$ cat config.mk
export PLATFORM = asap7
export DESIGN_NAME = mem_port_arbiter_flat
export DESIGN_NICKNAME = d
export VERILOG_FILES = /design/src/rtl/mem_port_arbiter_if.sv /design/src/rtl/mem_port_arbiter.sv /design/src/flat_wrapper.sv
export SDC_FILE = /design/constraint.sdc
export NUM_CORES = 1
export LEC_CHECK = 0
export BUFFER_PORTS_ARGS = -buffer_cell BUFx2_ASAP7_75t_R
export CORE_MARGIN = 1
export CORE_UTILIZATION = 50
export CORNER = TC
export DETAILED_ROUTE_END_ITERATION = 8
export PLACE_DENSITY = 0.8
export SYNTH_ARGS = -nofsm -noshare
export SYNTH_HDL_FRONTEND = slang
export SYNTH_SLANG_ARGS = --single-unit
$ cat constraint.sdc
# times in ps, capacitances in fF
create_clock -name clk1 -period 260 [get_ports clk1]
set_input_delay 52 -clock clk1 [delete_from_list [all_inputs] [get_ports clk1]]
set_output_delay 52 -clock clk1 [all_outputs]
set_load 3 [all_outputs]
$ cat src/rtl/mem_port_arbiter_if.sv
// Fetch, data and memory-side handshake bundle for the unified memory port arbiter.
interface mem_port_arbiter_if #(
  parameter int ADDR_W = 4,
  parameter int DATA_W = 32
);
  logic              i_req;
  logic [ADDR_W-1:0] i_addr;
  logic              i_ack;
  logic [DATA_W-1:0] i_rdata;

  logic              d_req;
  logic              d_we;
  logic [ADDR_W-1:0] d_addr;
  logic [DATA_W-1:0] d_wdata;
  logic              d_ack;
  logic [DATA_W-1:0] d_rdata;

  logic              mem_req;
  logic              mem_we;
  logic [ADDR_W-1:0] mem_addr;
  logic [DATA_W-1:0] mem_wdata;
  logic              mem_ready;
  logic [DATA_W-1:0] mem_rdata;

  modport slave (
    input  i_req, i_addr, d_req, d_we, d_addr, d_wdata, mem_ready, mem_rdata,
    output i_ack, i_rdata, d_ack, d_rdata, mem_req, mem_we, mem_addr, mem_wdata
  );

  modport master (
    output i_req, i_addr, d_req, d_we, d_addr, d_wdata, mem_ready, mem_rdata,
    input  i_ack, i_rdata, d_ack, d_rdata, mem_req, mem_we, mem_addr, mem_wdata
  );
endinterface

$ cat src/rtl/mem_port_arbiter.sv
// Shares one single-ported memory between instruction fetch and data access.
// Data has priority; a lost-arbitration counter guarantees fetch progress.
//
//   state  | meaning
//   IDLE   | no transaction outstanding, arbitrating
//   BUSY_I | fetch read in flight, waiting for mem_ready
//   BUSY_D | data load/store in flight, waiting for mem_ready
module mem_port_arbiter #(
  parameter int ADDR_W   = 4,
  parameter int DATA_W   = 32,
  parameter int MAX_WAIT = 3
) (
  input  logic                clk1,
  input  logic                rst,
  input  logic                halt,
  output logic                proto_err,
  mem_port_arbiter_if.slave   bus
);

  typedef enum logic [1:0] {IDLE, BUSY_I, BUSY_D} state_e;

  localparam logic [3:0] MAX_W = 4'(MAX_WAIT);

  state_e            state_q, state_d;
  logic [3:0]        wait_q, wait_d;
  logic              mem_req_q, mem_req_d;
  logic              mem_we_q, mem_we_d;
  logic [ADDR_W-1:0] mem_addr_q, mem_addr_d;
  logic [DATA_W-1:0] mem_wdata_q, mem_wdata_d;
  logic              i_ack_q, i_ack_d;
  logic [DATA_W-1:0] i_rdata_q, i_rdata_d;
  logic              d_ack_q, d_ack_d;
  logic [DATA_W-1:0] d_rdata_q, d_rdata_d;
  logic              proto_err_q, proto_err_d;
  logic              elig_i, elig_d;

  always_ff @(posedge clk1) begin
    if (rst) begin
      state_q     <= IDLE;
      wait_q      <= '0;
      mem_req_q   <= 1'b0;
      mem_we_q    <= 1'b0;
      mem_addr_q  <= '0;
      mem_wdata_q <= '0;
      i_ack_q     <= 1'b0;
      i_rdata_q   <= '0;
      d_ack_q     <= 1'b0;
      d_rdata_q   <= '0;
      proto_err_q <= 1'b0;
    end else begin
      state_q     <= state_d;
      wait_q      <= wait_d;
      mem_req_q   <= mem_req_d;
      mem_we_q    <= mem_we_d;
      mem_addr_q  <= mem_addr_d;
      mem_wdata_q <= mem_wdata_d;
      i_ack_q     <= i_ack_d;
      i_rdata_q   <= i_rdata_d;
      d_ack_q     <= d_ack_d;
      d_rdata_q   <= d_rdata_d;
      proto_err_q <= proto_err_d;
    end
  end

  // A requester whose ack is visible this cycle has not yet dropped req.
  assign elig_i = bus.i_req & ~halt & ~i_ack_q;
  assign elig_d = bus.d_req & ~d_ack_q;

  always_comb begin
    state_d     = state_q;
    wait_d      = wait_q;
    mem_req_d   = mem_req_q;
    mem_we_d    = mem_we_q;
    mem_addr_d  = mem_addr_q;
    mem_wdata_d = mem_wdata_q;
    i_ack_d     = 1'b0;
    i_rdata_d   = i_rdata_q;
    d_ack_d     = 1'b0;
    d_rdata_d   = d_rdata_q;
    proto_err_d = proto_err_q;

    unique case (state_q)
      IDLE: begin
        if (bus.mem_ready) proto_err_d = 1'b1;
        if (elig_i && (!elig_d || wait_q == MAX_W)) begin
          state_d     = BUSY_I;
          wait_d      = '0;
          mem_req_d   = 1'b1;
          mem_we_d    = 1'b0;
          mem_addr_d  = bus.i_addr;
          mem_wdata_d = '0;
        end else if (elig_d) begin
          state_d     = BUSY_D;
          if (elig_i && wait_q < MAX_W) wait_d = wait_q + 4'd1;
          mem_req_d   = 1'b1;
          mem_we_d    = bus.d_we;
          mem_addr_d  = bus.d_addr;
          mem_wdata_d = bus.d_wdata;
        end
      end
      BUSY_I: begin
        if (bus.mem_ready) begin
          state_d   = IDLE;
          mem_req_d = 1'b0;
          i_ack_d   = 1'b1;
          i_rdata_d = bus.mem_rdata;
        end
      end
      BUSY_D: begin
        if (bus.mem_ready) begin
          state_d   = IDLE;
          mem_req_d = 1'b0;
          d_ack_d   = 1'b1;
          d_rdata_d = mem_we_q ? '0 : bus.mem_rdata;
        end
      end
      default: state_d = IDLE;
    endcase
  end

  assign bus.mem_req   = mem_req_q;
  assign bus.mem_we    = mem_we_q;
  assign bus.mem_addr  = mem_addr_q;
  assign bus.mem_wdata = mem_wdata_q;
  assign bus.i_ack     = i_ack_q;
  assign bus.i_rdata   = i_rdata_q;
  assign bus.d_ack     = d_ack_q;
  assign bus.d_rdata   = d_rdata_q;
  assign proto_err     = proto_err_q;

endmodule
$ cat src/flat_wrapper.sv
// flat-port wrapper written by rule: the top's interface ports become plain ports
module mem_port_arbiter_flat 
#(
  parameter int ADDR_W   = 4,
  parameter int DATA_W   = 32,
  parameter int MAX_WAIT = 3
)
  (clk1, rst, halt, proto_err, bus_i_req, bus_i_addr, bus_d_req, bus_d_we, bus_d_addr, bus_d_wdata, bus_mem_ready, bus_mem_rdata, bus_i_ack, bus_i_rdata, bus_d_ack, bus_d_rdata, bus_mem_req, bus_mem_we, bus_mem_addr, bus_mem_wdata);
  mem_port_arbiter_if #(.ADDR_W(ADDR_W), .DATA_W(DATA_W)) bus_i ();
  input  logic clk1;
  input  logic rst;
  input  logic halt;
  output logic proto_err;
  input wire logic [$bits(bus_i.i_req)-1:0] bus_i_req;
  input wire logic [$bits(bus_i.i_addr)-1:0] bus_i_addr;
  input wire logic [$bits(bus_i.d_req)-1:0] bus_d_req;
  input wire logic [$bits(bus_i.d_we)-1:0] bus_d_we;
  input wire logic [$bits(bus_i.d_addr)-1:0] bus_d_addr;
  input wire logic [$bits(bus_i.d_wdata)-1:0] bus_d_wdata;
  input wire logic [$bits(bus_i.mem_ready)-1:0] bus_mem_ready;
  input wire logic [$bits(bus_i.mem_rdata)-1:0] bus_mem_rdata;
  output wire logic [$bits(bus_i.i_ack)-1:0] bus_i_ack;
  output wire logic [$bits(bus_i.i_rdata)-1:0] bus_i_rdata;
  output wire logic [$bits(bus_i.d_ack)-1:0] bus_d_ack;
  output wire logic [$bits(bus_i.d_rdata)-1:0] bus_d_rdata;
  output wire logic [$bits(bus_i.mem_req)-1:0] bus_mem_req;
  output wire logic [$bits(bus_i.mem_we)-1:0] bus_mem_we;
  output wire logic [$bits(bus_i.mem_addr)-1:0] bus_mem_addr;
  output wire logic [$bits(bus_i.mem_wdata)-1:0] bus_mem_wdata;
  assign bus_i.i_req = bus_i_req;
  assign bus_i.i_addr = bus_i_addr;
  assign bus_i.d_req = bus_d_req;
  assign bus_i.d_we = bus_d_we;
  assign bus_i.d_addr = bus_d_addr;
  assign bus_i.d_wdata = bus_d_wdata;
  assign bus_i.mem_ready = bus_mem_ready;
  assign bus_i.mem_rdata = bus_mem_rdata;
  assign bus_i_ack = bus_i.i_ack;
  assign bus_i_rdata = bus_i.i_rdata;
  assign bus_d_ack = bus_i.d_ack;
  assign bus_d_rdata = bus_i.d_rdata;
  assign bus_mem_req = bus_i.mem_req;
  assign bus_mem_we = bus_i.mem_we;
  assign bus_mem_addr = bus_i.mem_addr;
  assign bus_mem_wdata = bus_i.mem_wdata;
  mem_port_arbiter #(.ADDR_W(ADDR_W), .DATA_W(DATA_W), .MAX_WAIT(MAX_WAIT)) u_core (.clk1(clk1), .rst(rst), .halt(halt), .proto_err(proto_err), .bus(bus_i));
endmodule
After elaboration in Yosys (flattened, before gate mapping)
Cells that the tools add are included.
Storage, ports and cells
  flip-flop bits (word level): 111
  input port bits: 79
  output and inout port bits: 105
Cells by class
  $add $sub $neg: 1
  magnitude comparators: 1
  equal/unequal tests: 5
  muxes and demuxes: 19
  bitwise logic cells: 8
  reductions and logical operators: 18
Operators with widths (number)
  2-to-1 mux 32 bit: 3
  2-to-1 mux 4 bit: 5
  AND reduction 2 bit: 5
  2-to-1 mux 1 bit: 6
  2-to-1 mux 2 bit: 3
  AND reduction 3 bit: 2
  nonzero test 2 bit: 3
  OR reduction 2 bit: 3
  inverter 1 bit: 5
  adder 4 x 1 -> 4 bit, second input constant: 1
  equality test 4 x 2 -> 1 bit, second input constant: 1
  < comparator 4 x 2 -> 1 bit, second input constant: 1
  one-hot mux 2 bit (2 select lines): 1
  bitwise AND 1 bit: 3
  != test 3 x 1 -> 1 bit, second input constant: 1
  equality test 2 x 1 -> 1 bit, second input constant: 1
  equality test 2 bit, second input constant: 1
  logical AND 1 bit: 2
  logical NOT 2 bit: 1
  != test 2 x 1 -> 1 bit, second input constant: 1
  one-hot mux 1 bit (2 select lines): 1
  logical NOT 1 bit: 1
  logical OR 1 bit: 1

Depth between registers and ports, before layout
Gate-level depths: netlist of the first run.
  depth after elaboration: 7
  depth in mapped cells: 6
  mapped depth without buffers: 4

Least setup slack after synthesis of the first run
Ideal clock, no wire load.
  path type: reg-to-reg
  start: register u_core.i_ack_q, in the netlist u_core.bus.i_ack
  end: register u_core.mem_wdata_q[0], in the netlist u_core.bus.mem_wdata[0]
  arrival time: 202.7 ps
  data required time: 239.6 ps
  slack: 36.8 ps
  stages on the path, launching flop included: 7
  period minus slack after synthesis: 223.2 ps
  cells stage by stage: DFFHQNx1 NAND2x2 OA21x2 OR2x2 BUFx6f BUFx6f AO32x1
Between the ends
  cells in the longest elaborated chain, start to end: 5
  elaborated cells between the ends (all ways): 6
  those cells by class: 1 x mux; 2 x bitwise; 3 x reduce/logical
RTL lines
  start, declared: RTL line mem_port_arbiter.sv:30  | logic i_ack_q, i_ack_d;
  start signal, assigned: RTL line mem_port_arbiter.sv:57  | i_ack_q <= i_ack_d;
  inverter 1 bit (*): RTL line mem_port_arbiter.sv:66  | assign elig_i = bus.i_req & ~halt & ~i_ack_q;
  bitwise AND 1 bit (*): RTL line mem_port_arbiter.sv:66
  logical AND 1 bit (*): RTL line mem_port_arbiter.sv:85  | if (elig_i && (!elig_d || wait_q == MAX_W)) begin
  nonzero test 2 bit (no source line)
  AND reduction 2 bit (no source line)
  end signal, assigned: RTL line mem_port_arbiter.sv:56  | mem_wdata_q <= mem_wdata_d;
  end, declared: RTL line mem_port_arbiter.sv:29  | logic [DATA_W-1:0] mem_wdata_q, mem_wdata_d;
Every way passes the cells marked *; elsewhere a longest branch is shown, timed or not.
A chain may end at the register's enable or synchronous reset.

Worst setup path in the final report of the first run
  start: register u_core.i_ack_q, in the netlist u_core.bus.i_ack
  end: register u_core.mem_wdata_q[13], in the netlist u_core.bus.mem_wdata[13]
The elaborated chain is that of the path after synthesis.

==> results by group, run 1 <==
Yosys
  – Avg Synthesized Cell Area: 0.138 sq um
  – Syn Inst Count: around 440
  – Top_reg_cell synth: DFFHQNx1
  – Distinct cells, synth: 27
  – Syn Nets: just over 500
  – Largest cells by area after synthesis: DFFHQNx1 53%, AO32x1 12%, INVx1 7.8%
  – Yosys warnings: 1
  – Synth Register Bits: 111
  – Syn Std Cell Area: just over 60 sq um
  – Share of the synthesized area in the top cell type: 0.533
  – Fraction of registers with async set/reset: 0
  – Synth area leader: DFFHQNx1
  – Most frequent cell after synthesis: DFFHQNx1
  – Seq/Total Area, Yosys: 0.533
  – Top post-synthesis cells by count: 111 x DFFHQNx1, 109 x INVx1, 65 x AO32x1

Route
  – WL/cell: 2.00 um
  – Starting DRC count in detailed routing: 131
  – DR vias: 4,989
  – Detailed Route WL: 1470 um
  – Remaining DRCs: 0
  – Via/cell ratio: a little under 7
  – Detail Route Antenna Nets: 0
  – Pre-antenna DRT Iters: 4

Floorplan
  – I/O pins: ~180
  – Die height: 13.0 um
  – # rows: 40
  – Die Area: 170 sq um
  – Die X-Extent: 13.0 um
  – Initial Utilization: 0.513
  – Core area: 118 sq um

Timing
  – RSZ-0062 raised after global routing: no
  – Clk_skew: just under 5 ps
  – Final max-slew violation count: 0
  – Final worst slack: 18.6 ps
  – F_max: roughly 4100 MHz
  – Final hold violations: 0
  – Final setup vio count: 0
  – Final period util: 0.928
  – Max-slew headroom: 0.742
  – TNS Setup: 0 ps
  – Final hold slack: 4.59 ps
  – Slew at the pin with the worst max-slew slack: 82.7 ps
  – Minimum clock period: around 240 ps

Placement
  – Hpwl dp: approximately 1000 um
  – Port Buf Inserts: 183
  – Setup WS pre-CTS: ~3.7 ps
  – Final Wtd Congestion: 0.562
  – Cells after DPL: 687

Clock network
  – H-tree depth: 3
  – TritonCTS clock tree: built
  – Worst-skew pair later-pin latency: 67 ps
  – Clock Tree Root: BUFx4
  – Worst-path clk slew: ~30 ps
  – CTS sink count: 111
  – CTS Buffer Depth: 2
  – Number of buffers created by CTS: 9
  – Post-CTS setup buffers: 0

Global routing
  – First-pass GRT wire length: 2200 um
  – M4 global-route usage: 0.0634
  – Total GRT Usage: 0.101
  – GRT overflow: 0
  – Vias in the first global route: 4,726
  – Largest net degree at the start of global routing: 38
  – Grt peak-use layer: M2
  – Routing usage on M3: 0.180
  – GR Layer Usage M2: 0.216

Power
  – Leak pwr: 75.5 nW
  – Pwr Total: 1.04 mW
  – Max VDD drop: ~0.0071 V
  – Power Density: 13,000 nW/um^2

Layout
  – N_diodes: 0
  – Layout cell share with drive strength beyond 1: 0.503
  – Cell Count, Final, Fillers Out: 736
  – P&R area growth vs syn: 31.5%
  – Final net count: ~730

Worst setup path
  – Critical Path RT: roughly 310 ps
  – Crit end category: flop
  – Critical path type: flop to flop
  – CP Launch Type: flop
  – Max FO, Critical Path: 17
  – Arr. time, crit path: a little under 300 ps

Job
  – Max-Cap Viols: 0

Outcome
  – Status: finished clean

Worst hold path
  – Hold WC Path Type: input port to flop
-- layout make-up --
cell class | count | area [sq um]
clock buffer | 15 | 2.22
fill | 548 | 38.4
inverter | 111 | 4.88
multi-input combinational | 187 | 20.8
sequential | 111 | 32.4
tap | 80 | 2.33
timing repair buffer | 232 | 17.3
-- worst max-delay path, cell delays in order, from the launching register on --
cell and delay, ps:
DFFHQNx1 72, NAND2x2 25, OR4x1 27, AND4x2 62, AO32x1 38
-- cell usage in the layout, fill, tap and decap left out --
master / instances
BUFx6f: 3
OR5x1: 1
AO32x1: 65
OR2x2: 34
OA211x2: 33
BUFx24: 2
AO31x2: 1
DFFHQNx1: 111
AND3x1: 8
AND4x1: 1
AOI211x1: 5
AOI221x1: 4
BUFx3: 13
NAND2x2: 3
INVx1: 109
BUFx4f: 3
AND4x2: 2
OR3x1: 2
OAI21x1: 5
AO21x1: 3
BUFx2: 217
INVx2: 2
NAND2x1: 3
NOR2x1: 4
OR4x1: 2
AOI21x1: 3
OA21x2: 2
BUFx4: 9
AND2x2: 6
-- flip-flops by register name, summed over array words and instances (netlist names) --
name / flops
u_core.bus.i_ack: 1
u_core.bus.mem_req: 1
u_core.wait_q: 4
u_core.bus.mem_we: 1
u_core.state_q: 2
u_core.proto_err: 1
u_core.bus.mem_addr: 4
u_core.bus.mem_wdata: 32
u_core.bus.d_ack: 1
u_core.bus.d_rdata: 32
u_core.bus.i_rdata: 32
-- final timing paths --
path / endpoint / cells after the start / start / slack [ps]
setup / recovery: u_core.bus.mem_wdata[13] / 4 / u_core.bus.i_ack / 19
hold / removal: u_core.bus.mem_addr[0] / 3 / bus_d_addr[0] / 5
setup reg to reg: u_core.bus.mem_wdata[13] / 4 / u_core.bus.i_ack / 19
hold reg to reg: u_core.wait_q[1] / 1 / u_core.wait_q[1] / 52
-- routing by layer --
layer  part of all wire  up-vias  wire [um]
M1                    -     1925          -
M3                 0.44      422        644
M4                 0.17       94        249
M7                    0        -          0
M2                 0.34     2548        499
M5                0.052        0         77
M6                    0        0          0
-- cell families (layout without fill, tap and decap cells) --
| kind of cell | Yosys count | in the layout | share of synthesized area |
|---|---|---|---|
| DFF | 111 | 111 | 0.533 |
| AOI/OAI and AO/OA | 121 | 121 | 0.243 |
| and+or+nand+nor | 65 | 66 | 0.0981 |
| buffers and inverters | 142 | 358 | 0.127 |
-- power by group --
part | switching (mW) | internal [mW]
logic | 0.0954 | 0.0767
registers | 0.00958 | 0.539
clock network | 0.158 | 0.164
total | 0.263 | 0.779
-- through the flow --
stage                     instance area, sq um   util
after floorplan                           60.8      -
after global placement                    75.2  0.635
after global routing                      80.0  0.675
after detailed placement                  75.2  0.635
final                                     80.0  0.675
after CTS                                 79.2  0.669
-- timing repair --
action,in CTS,in global routing
hold endpoints to repair,24,9
endpoints found under the setup margin,0,33
hold buffers,24,9
resized for setup,0,1
Power figures use the tool's default switching activity.
==> inputs of run 2 (changes only) <==
- ABC_AREA: not set -> 1
- CORE_ASPECT_RATIO: not set -> 0.7
- CORE_UTILIZATION: 50 -> 52
==> run 2 against run 1 <==
Hold slack got worse by 1.5 ps. Utilization fell by 0.51 points. Combinational power rose by 45%. Clock power rose by 4%. Cell count rose by 21%. Largest power group unchanged.
==> results by group, run 2 <==
Outcome
  – Status: finished clean (unchanged)

Yosys
  – Yosys warnings: 1 (unchanged)
  – Syn Inst Count: 607 (was 439)
  – Most frequent cell after synthesis: INVx1 (was DFFHQNx1)
  – Largest cells by area after synthesis: DFFHQNx1 43%, INVx1 8.4%, NAND2x1 7.5% (was DFFHQNx1 53%, AO32x1 12%, INVx1 7.8%)
  – Seq/Total Area, Yosys: 0.434 (was 0.533)
  – Syn Std Cell Area: 74.6 sq um (was 60.8 sq um)
  – Synth Register Bits: 111 (unchanged)
  – Syn Nets: 686 (was 518)
  – Distinct cells, synth: 26 (was 27)
  – Avg Synthesized Cell Area: 0.123 sq um (was 0.138 sq um)
  – Fraction of registers with async set/reset: 0 (unchanged)
  – Top_reg_cell synth: DFFHQNx1 (unchanged)
  – Share of the synthesized area in the top cell type: 0.434 (was 0.533)
  – Synth area leader: DFFHQNx1 (unchanged)
  – Top post-synthesis cells by count: 143 x INVx1, 111 x DFFHQNx1, 64 x NAND2x1 (was 111 x DFFHQNx1, 109 x INVx1, 65 x AO32x1)

Layout
  – Commonest non-fill, non-tap cells in the layout: 220 x BUFx2, 143 x INVx1, 111 x DFFHQNx1, 64 x NAND2x1, 47 x AOI21x1 (was 217 x BUFx2, 111 x DFFHQNx1, 109 x INVx1, 65 x AO32x1, 34 x OR2x2)
  – FF+latch area: 32.4 sq um (unchanged)
  – Area occupied by multi-input gates: 32.1 sq um (was 20.8 sq um)
  – N_diodes: 0 (unchanged)
  – Core Util, Final: 0.670 (was 0.675)
  – Final instance area: 92.9 sq um (was 80.0 sq um)
  – Cell Count, Final, Fillers Out: 888 (was 736)
  – Final net count: 890 (was 731)
  – Layout cell share with drive strength beyond 1: 0.411 (was 0.503)
  – Commonest non-fill, non-tap cell in the layout: BUFx2 (unchanged)
  – # fillers: 727 (was 548)
  – P&R area growth vs syn: 24.4% (was 31.5%)

Route
  – Detailed Route WL: 1560 um (was 1470 um)
  – Routed length on M2: 592 um (was 499 um)
  – DR WL M4: 178 um (was 249 um)
  – Starting DRC count in detailed routing: 112 (was 131)
  – WL/cell: 1.76 um (was 2.00 um)
  – DR vias: 5,553 (was 4,989)
  – Via/cell ratio: 6.25 (was 6.78)
  – Pre-antenna DRT Iters: 4 (unchanged)
  – Detail Route Antenna Nets: 0 (unchanged)
  – Remaining DRCs: 0 (unchanged)
  – Wire length on M3: 689 um (was 644 um)

Timing
  – Final max-slew violation count: 0 (unchanged)
  – Clk_skew: 4.84 ps (was 4.94 ps)
  – Final worst slack: 21.8 ps (was 18.6 ps)
  – TNS Setup: 0 ps (unchanged)
  – F_max: 4200 MHz (was 4140 MHz)
  – Max-slew headroom: 0.649 (was 0.742)
  – Final period util: 0.916 (was 0.928)
  – Final setup vio count: 0 (unchanged)
  – RSZ-0062 raised after global routing: no (unchanged)
  – Minimum clock period: 238 ps (was 241 ps)
  – Final hold violations: 0 (unchanged)
  – Slew at the pin with the worst max-slew slack: 112 ps (was 82.7 ps)
  – Final hold slack: 3.07 ps (was 4.59 ps)

Floorplan
  – Initial Utilization: 0.539 (was 0.513)
  – # rows: 36 (was 40)
  – I/O pins: 184 (unchanged)
  – Die height: 12.0 um (was 13.0 um)
  – Die Area: 196 sq um (was 170 sq um)
  – Die X-Extent: 16.3 um (was 13.0 um)
  – Core area: 139 sq um (was 118 sq um)

Clock network
  – TritonCTS clock tree: built (unchanged)
  – Worst-skew pair later-pin latency: 69 ps (was 67 ps)
  – Clock Tree Root: BUFx4 (unchanged)
  – CTS sink count: 111 (unchanged)
  – H-tree depth: 3 (unchanged)
  – CTS Buffer Depth: 2 (unchanged)
  – CTS resizes: 0 (unchanged)
  – Number of buffers created by CTS: 9 (unchanged)
  – Cts hold-fix bufs: 10 (was 24)
  – Worst-path clk slew: 32 ps (was 30 ps)
  – Post-CTS setup buffers: 0 (unchanged)

Placement
  – DP Area: 87.8 sq um (was 75.2 sq um)
  – Cells after DPL: 835 (was 687)
  – Port Buf Inserts: 183 (unchanged)
  – Setup WS pre-CTS: 24.7 ps (was 3.73 ps)
  – Hpwl dp: 1170 um (was 1010 um)
  – Final Wtd Congestion: 0.545 (was 0.562)

Worst setup path
  – Crit path buf inv count: 2 (was 0)
  – Top Family by Delay on Critical Path: flip-flops (was simple AND/OR/NAND/NOR gates)
  – Critical path type: flop to flop (unchanged)
  – Crit end category: flop (unchanged)
  – CP Launch Type: flop (unchanged)
  – Crit path cell chain: NAND2x1, NOR2x2, OAI21x1, BUFx6f, AO21x1, AOI21x1, BUFx2 (was NAND2x2, OR4x1, AND4x2, AO32x1)
  – CP max stage delay: 69 ps (was 72 ps)
  – Arr. time, crit path: 296 ps (was 295 ps)
  – Max FO, Critical Path: 41 (was 17)
  – Slowest stage cell, crit path: DFFHQNx1 (unchanged)
  – Critical Path RT: 318 ps (was 314 ps)

Power
  – Clock power share: 0.292 (was 0.309)
  – Leak pwr: 83.1 nW (was 75.5 nW)
  – Power share of the combinational group: 0.217 (was 0.165)
  – Switch share: 0.289 (was 0.252)
  – Pwr Total: 1.15 mW (was 1.04 mW)
  – Flop pwr share: 0.491 (was 0.526)
  – Power Density: 12,400 nW/um^2 (was 13,000 nW/um^2)
  – Internal: 0.817 mW (was 0.779 mW)
  – Max VDD drop: 0.00441 V (was 0.00712 V)
  – NetSw: 0.332 mW (was 0.263 mW)

Global routing
  – Largest net degree at the start of global routing: 67 (was 38)
  – Vias in the first global route: 5,390 (was 4,726)
  – Total GRT Usage: 0.0964 (was 0.101)
  – GRT overflow: 0 (unchanged)
  – First-pass GRT wire length: 2500 um (was 2200 um)

Worst hold path
  – Hold WC Path Type: input port to flop (unchanged)

Job
  – Max-Cap Viols: 0 (unchanged)
run 2: cell types whose count changed in the layout (fill, tap and decap cells not counted), moves of 5 or more:
cell / previous run / this run
OR2x2: 34 / 0
AND3x1: 8 / 2
BUFx3: 13 / 8
AO22x1: 0 / 32
NAND2x2: 3 / 12
AND2x2: 6 / 36
AO32x1: 65 / 0
NAND2x1: 3 / 64
NOR2x1: 4 / 36
AO21x1: 3 / 37
AOI21x1: 3 / 47
INVx1: 109 / 143
run 2: cell families after synthesis:
logic type / synth area share
AOI/OAI and AO/OA: 0.230
buffers and inverters: 0.136
DFF: 0.434
and+or+nand+nor: 0.200
run 2: tightest hold or removal path: stages:
cell	delay (ps)
BUFx2	16
NAND2x1	12
AOI21x1	10
run 2: worst paths after layout:
path,startpoint,end,slack [ps],depth (start not counted)
max,u_core.bus.i_ack,u_core.bus.mem_addr[0],22,7
min,bus_i_addr[2],u_core.bus.mem_addr[2],3,3
max reg2reg,u_core.bus.i_ack,u_core.bus.mem_addr[0],22,7
min reg2reg,u_core.wait_q[2],u_core.wait_q[2],56,1
run 2: cell type report:
cell class	count	share of cell area
clock inverter	3	0.00345
multi-input combinational	311	0.346
inverter	145	0.0689
tap	72	0.0226
sequential	111	0.349
clock buffer	13	0.0218
timing repair buffer	233	0.189
run 2: power by group through the flow:
stage | sequential (mW) | clock, mW | combinational, mW
after floorplan | 0.585 | 0 | 0.176
after global placement | 0.587 | 0 | 0.239
after detailed placement | 0.587 | 0 | 0.241
after CTS | 0.565 | 0.339 | 0.245
after global routing | 0.567 | 0.351 | 0.263
final | 0.565 | 0.335 | 0.250
run 2: layer usage:
layer	share of wire	vias to the layer above	global-route usage
M7	0	-	0
M6	0	0	0
M5	0.063	0	0.0381
M4	0.11	122	0.0517
M3	0.44	334	0.174
M2	0.38	2826	0.213
M1	-	2271	-
==> inputs of run 3 (changes only) <==
- ABC_AREA: 1 -> 0
- CORE_UTILIZATION: 52 -> 50
==> run 3 against run 2 <==
Via count shrank 9.5%. Register-to-register slack lost 4 ps. Maximum frequency decreased by 1.5%. Sequential power down 3%. Largest power group unchanged.
==> results by group, run 3 (synthesis gave the netlist of run 1 again) <==
Floorplan
  – # rows: 33 (was 36)
  – Die height: 11.2 um (was 12.0 um)
  – Die X-Extent: 15.2 um (was 16.3 um)
  – Initial Utilization: 0.520 (was 0.539)
  – Core area: 117 sq um (was 139 sq um)
  – Die Area: 170 sq um (was 196 sq um)
  – I/O pins: 184 (unchanged)

Timing
  – Final hold violations: 0 (unchanged)
  – Max-slew headroom: 0.720 (was 0.649)
  – F_max: 4140 MHz (was 4200 MHz)
  – Final setup vio count: 0 (unchanged)
  – Minimum clock period: 242 ps (was 238 ps)
  – Final max-slew violation count: 0 (unchanged)
  – Slew at the pin with the worst max-slew slack: 89.5 ps (was 112 ps)
  – Final worst slack: 18.3 ps (was 21.8 ps)
  – TNS Setup: 0 ps (unchanged)
  – RSZ-0062 raised after global routing: no (unchanged)
  – Clk_skew: 3.92 ps (was 4.84 ps)
  – Final hold slack: 2.06 ps (was 3.07 ps)
  – Final period util: 0.930 (was 0.916)

Placement
  – Final Wtd Congestion: 0.560 (was 0.545)
  – Setup WS pre-CTS: 5.27 ps (was 24.7 ps)
  – Port Buf Inserts: 183 (unchanged)
  – DP Area: 74.4 sq um (was 87.8 sq um)
  – Hpwl dp: 1050 um (was 1170 um)
  – Cells after DPL: 669 (was 835)

Clock network
  – Clock Tree Root: BUFx4 (unchanged)
  – Worst-skew pair later-pin latency: 66 ps (was 69 ps)
  – CTS Buffer Depth: 2 (unchanged)
  – H-tree depth: 3 (unchanged)
  – Number of buffers created by CTS: 9 (unchanged)
  – Post-CTS setup buffers: 0 (unchanged)
  – TritonCTS clock tree: built (unchanged)
  – Worst-path clk slew: 30 ps (was 32 ps)
  – CTS sink count: 111 (unchanged)

Worst setup path
  – R2R Path End: u_core.bus.mem_wdata[0] (was u_core.bus.mem_addr[0])
  – Max FO, Critical Path: 30 (was 41)
  – Crit end category: flop (unchanged)
  – Critical Path RT: 313 ps (was 318 ps)
  – CP Launch Type: flop (unchanged)
  – Arr. time, crit path: 295 ps (was 296 ps)
  – Cell depth of the worst flop-to-flop path: 5 (was 7)
  – Worst R2R Start: u_core.state_q[1] (was u_core.bus.i_ack)
  – R2R setup slack: 18 ps (was 22 ps)
  – Setup crit start: u_core.state_q[1] (was u_core.bus.i_ack)
  – Critical path type: flop to flop (unchanged)

Global routing
  – GRT overflow: 0 (unchanged)
  – Total GRT Usage: 0.100 (was 0.0964)
  – Largest net degree at the start of global routing: 41 (was 67)
  – Vias in the first global route: 4,648 (was 5,390)
  – First-pass GRT wire length: 2190 um (was 2500 um)

Layout
  – Cell Count, Final, Fillers Out: 716 (was 888)
  – Commonest non-fill, non-tap cells in the layout: 215 x BUFx2, 111 x DFFHQNx1, 109 x INVx1, 65 x AO32x1, 34 x OR2x2 (was 220 x BUFx2, 143 x INVx1, 111 x DFFHQNx1, 64 x NAND2x1, 47 x AOI21x1)
  – Layout cell share with drive strength beyond 1: 0.498 (was 0.411)
  – N_diodes: 0 (unchanged)
  – Commonest non-fill, non-tap cell in the layout: BUFx2 (unchanged)
  – Final instance area: 78.8 sq um (was 92.9 sq um)
  – Final net count: 725 (was 890)
  – # fillers: 588 (was 727)
  – P&R area growth vs syn: 29.7% (was 24.4%)
  – Core Util, Final: 0.674 (was 0.670)

Route
  – Detailed Route WL: 1460 um (was 1560 um)
  – Remaining DRCs: 0 (unchanged)
  – DR vias: 5,024 (was 5,553)
  – WL/cell: 2.03 um (was 1.76 um)
  – Pre-antenna DRT Iters: 4 (unchanged)
  – Via/cell ratio: 7.02 (was 6.25)
  – Detail Route Antenna Nets: 0 (unchanged)
  – Starting DRC count in detailed routing: 116 (was 112)

Worst hold path
  – Worst Hold End: u_core.bus.mem_wdata[26] (was u_core.bus.mem_addr[2])
  – Min-delay src: bus_d_wdata[26] (was bus_i_addr[2])
  – Hold WC Path Type: input port to flop (unchanged)
  – Hold Path Stages: 2 (was 3)

Power
  – Leak pwr: 74.2 nW (was 83.1 nW)
  – Pwr Total: 1.02 mW (was 1.15 mW)
  – Max VDD drop: 0.00415 V (was 0.00441 V)
  – Power Density: 12,900 nW/um^2 (was 12,400 nW/um^2)

Outcome
  – Status: finished clean (unchanged)

Job
  – Max-Cap Viols: 0 (unchanged)
run 3: changes by cell type in the layout (fill, tap and decap cells not counted), moves of 5 or more:
cell and change:
OR2x2 +34, NAND2x2 -9, AO21x1 -34, NOR2x1 -32
AND2x2 -31, NAND2x1 -61, INVx1 -34, AOI21x1 -44
AO22x1 -32, BUFx2 -5, AND3x1 +6, AO32x1 +65
run 3: area by class of cell:
type	instances	area [sq um]	area share
sequential	111	32.4	0.411
multi-input combinational	187	20.9	0.265
timing repair buffer	226	16.8	0.213
inverter	111	4.88	0.0620
tap	66	1.92	0.0244
clock buffer	13	1.75	0.0222
clock inverter	2	0.233	0.00296
run 3: worst max-delay path by stage:
stage                     cells after the start                  endpoint  slack [ps]
after floorplan                               6   u_core.bus.mem_wdata[0]          37
after global placement                        4  u_core.bus.mem_wdata[17]           8
after detailed placement                      4  u_core.bus.mem_wdata[13]           5
after CTS                                     4  u_core.bus.mem_wdata[21]           5
after global routing                          5   u_core.bus.mem_wdata[0]          13
final                                         5   u_core.bus.mem_wdata[0]          18
run 3: report_power, final:
group	internal [mW]	total, mW	leakage [nW]	switching [mW]
combinational	0.0753	0.170	47.0	0.0948
sequential	0.539	0.548	24.6	0.00935
clock	0.133	0.297	2.61	0.164
total	0.747	1.02	74.2	0.268
run 3: per-layer routing:
metal | vias to the layer above | global-route usage | wire, um
M7 | - | 0 | 0
M6 | 0 | 0 | 0
M5 | 0 | 0.0386 | 98
M4 | 122 | 0.0630 | 205
M3 | 400 | 0.189 | 658
M2 | 2589 | 0.203 | 493
M1 | 1913 | - | -
run 3: critical path, stage by stage, from the launching register on:
cell and delay (ps):
DFFHQNx1 76, BUFx3 33, NAND2x2 22, OR2x2 31
BUFx6f 26, AO32x1 31
run 3: repair_timing:
action	CTS	global route
endpoints found under the setup margin	0	40
resized for setup	0	2
hold buffers	15	16
hold endpoints to repair	15	16
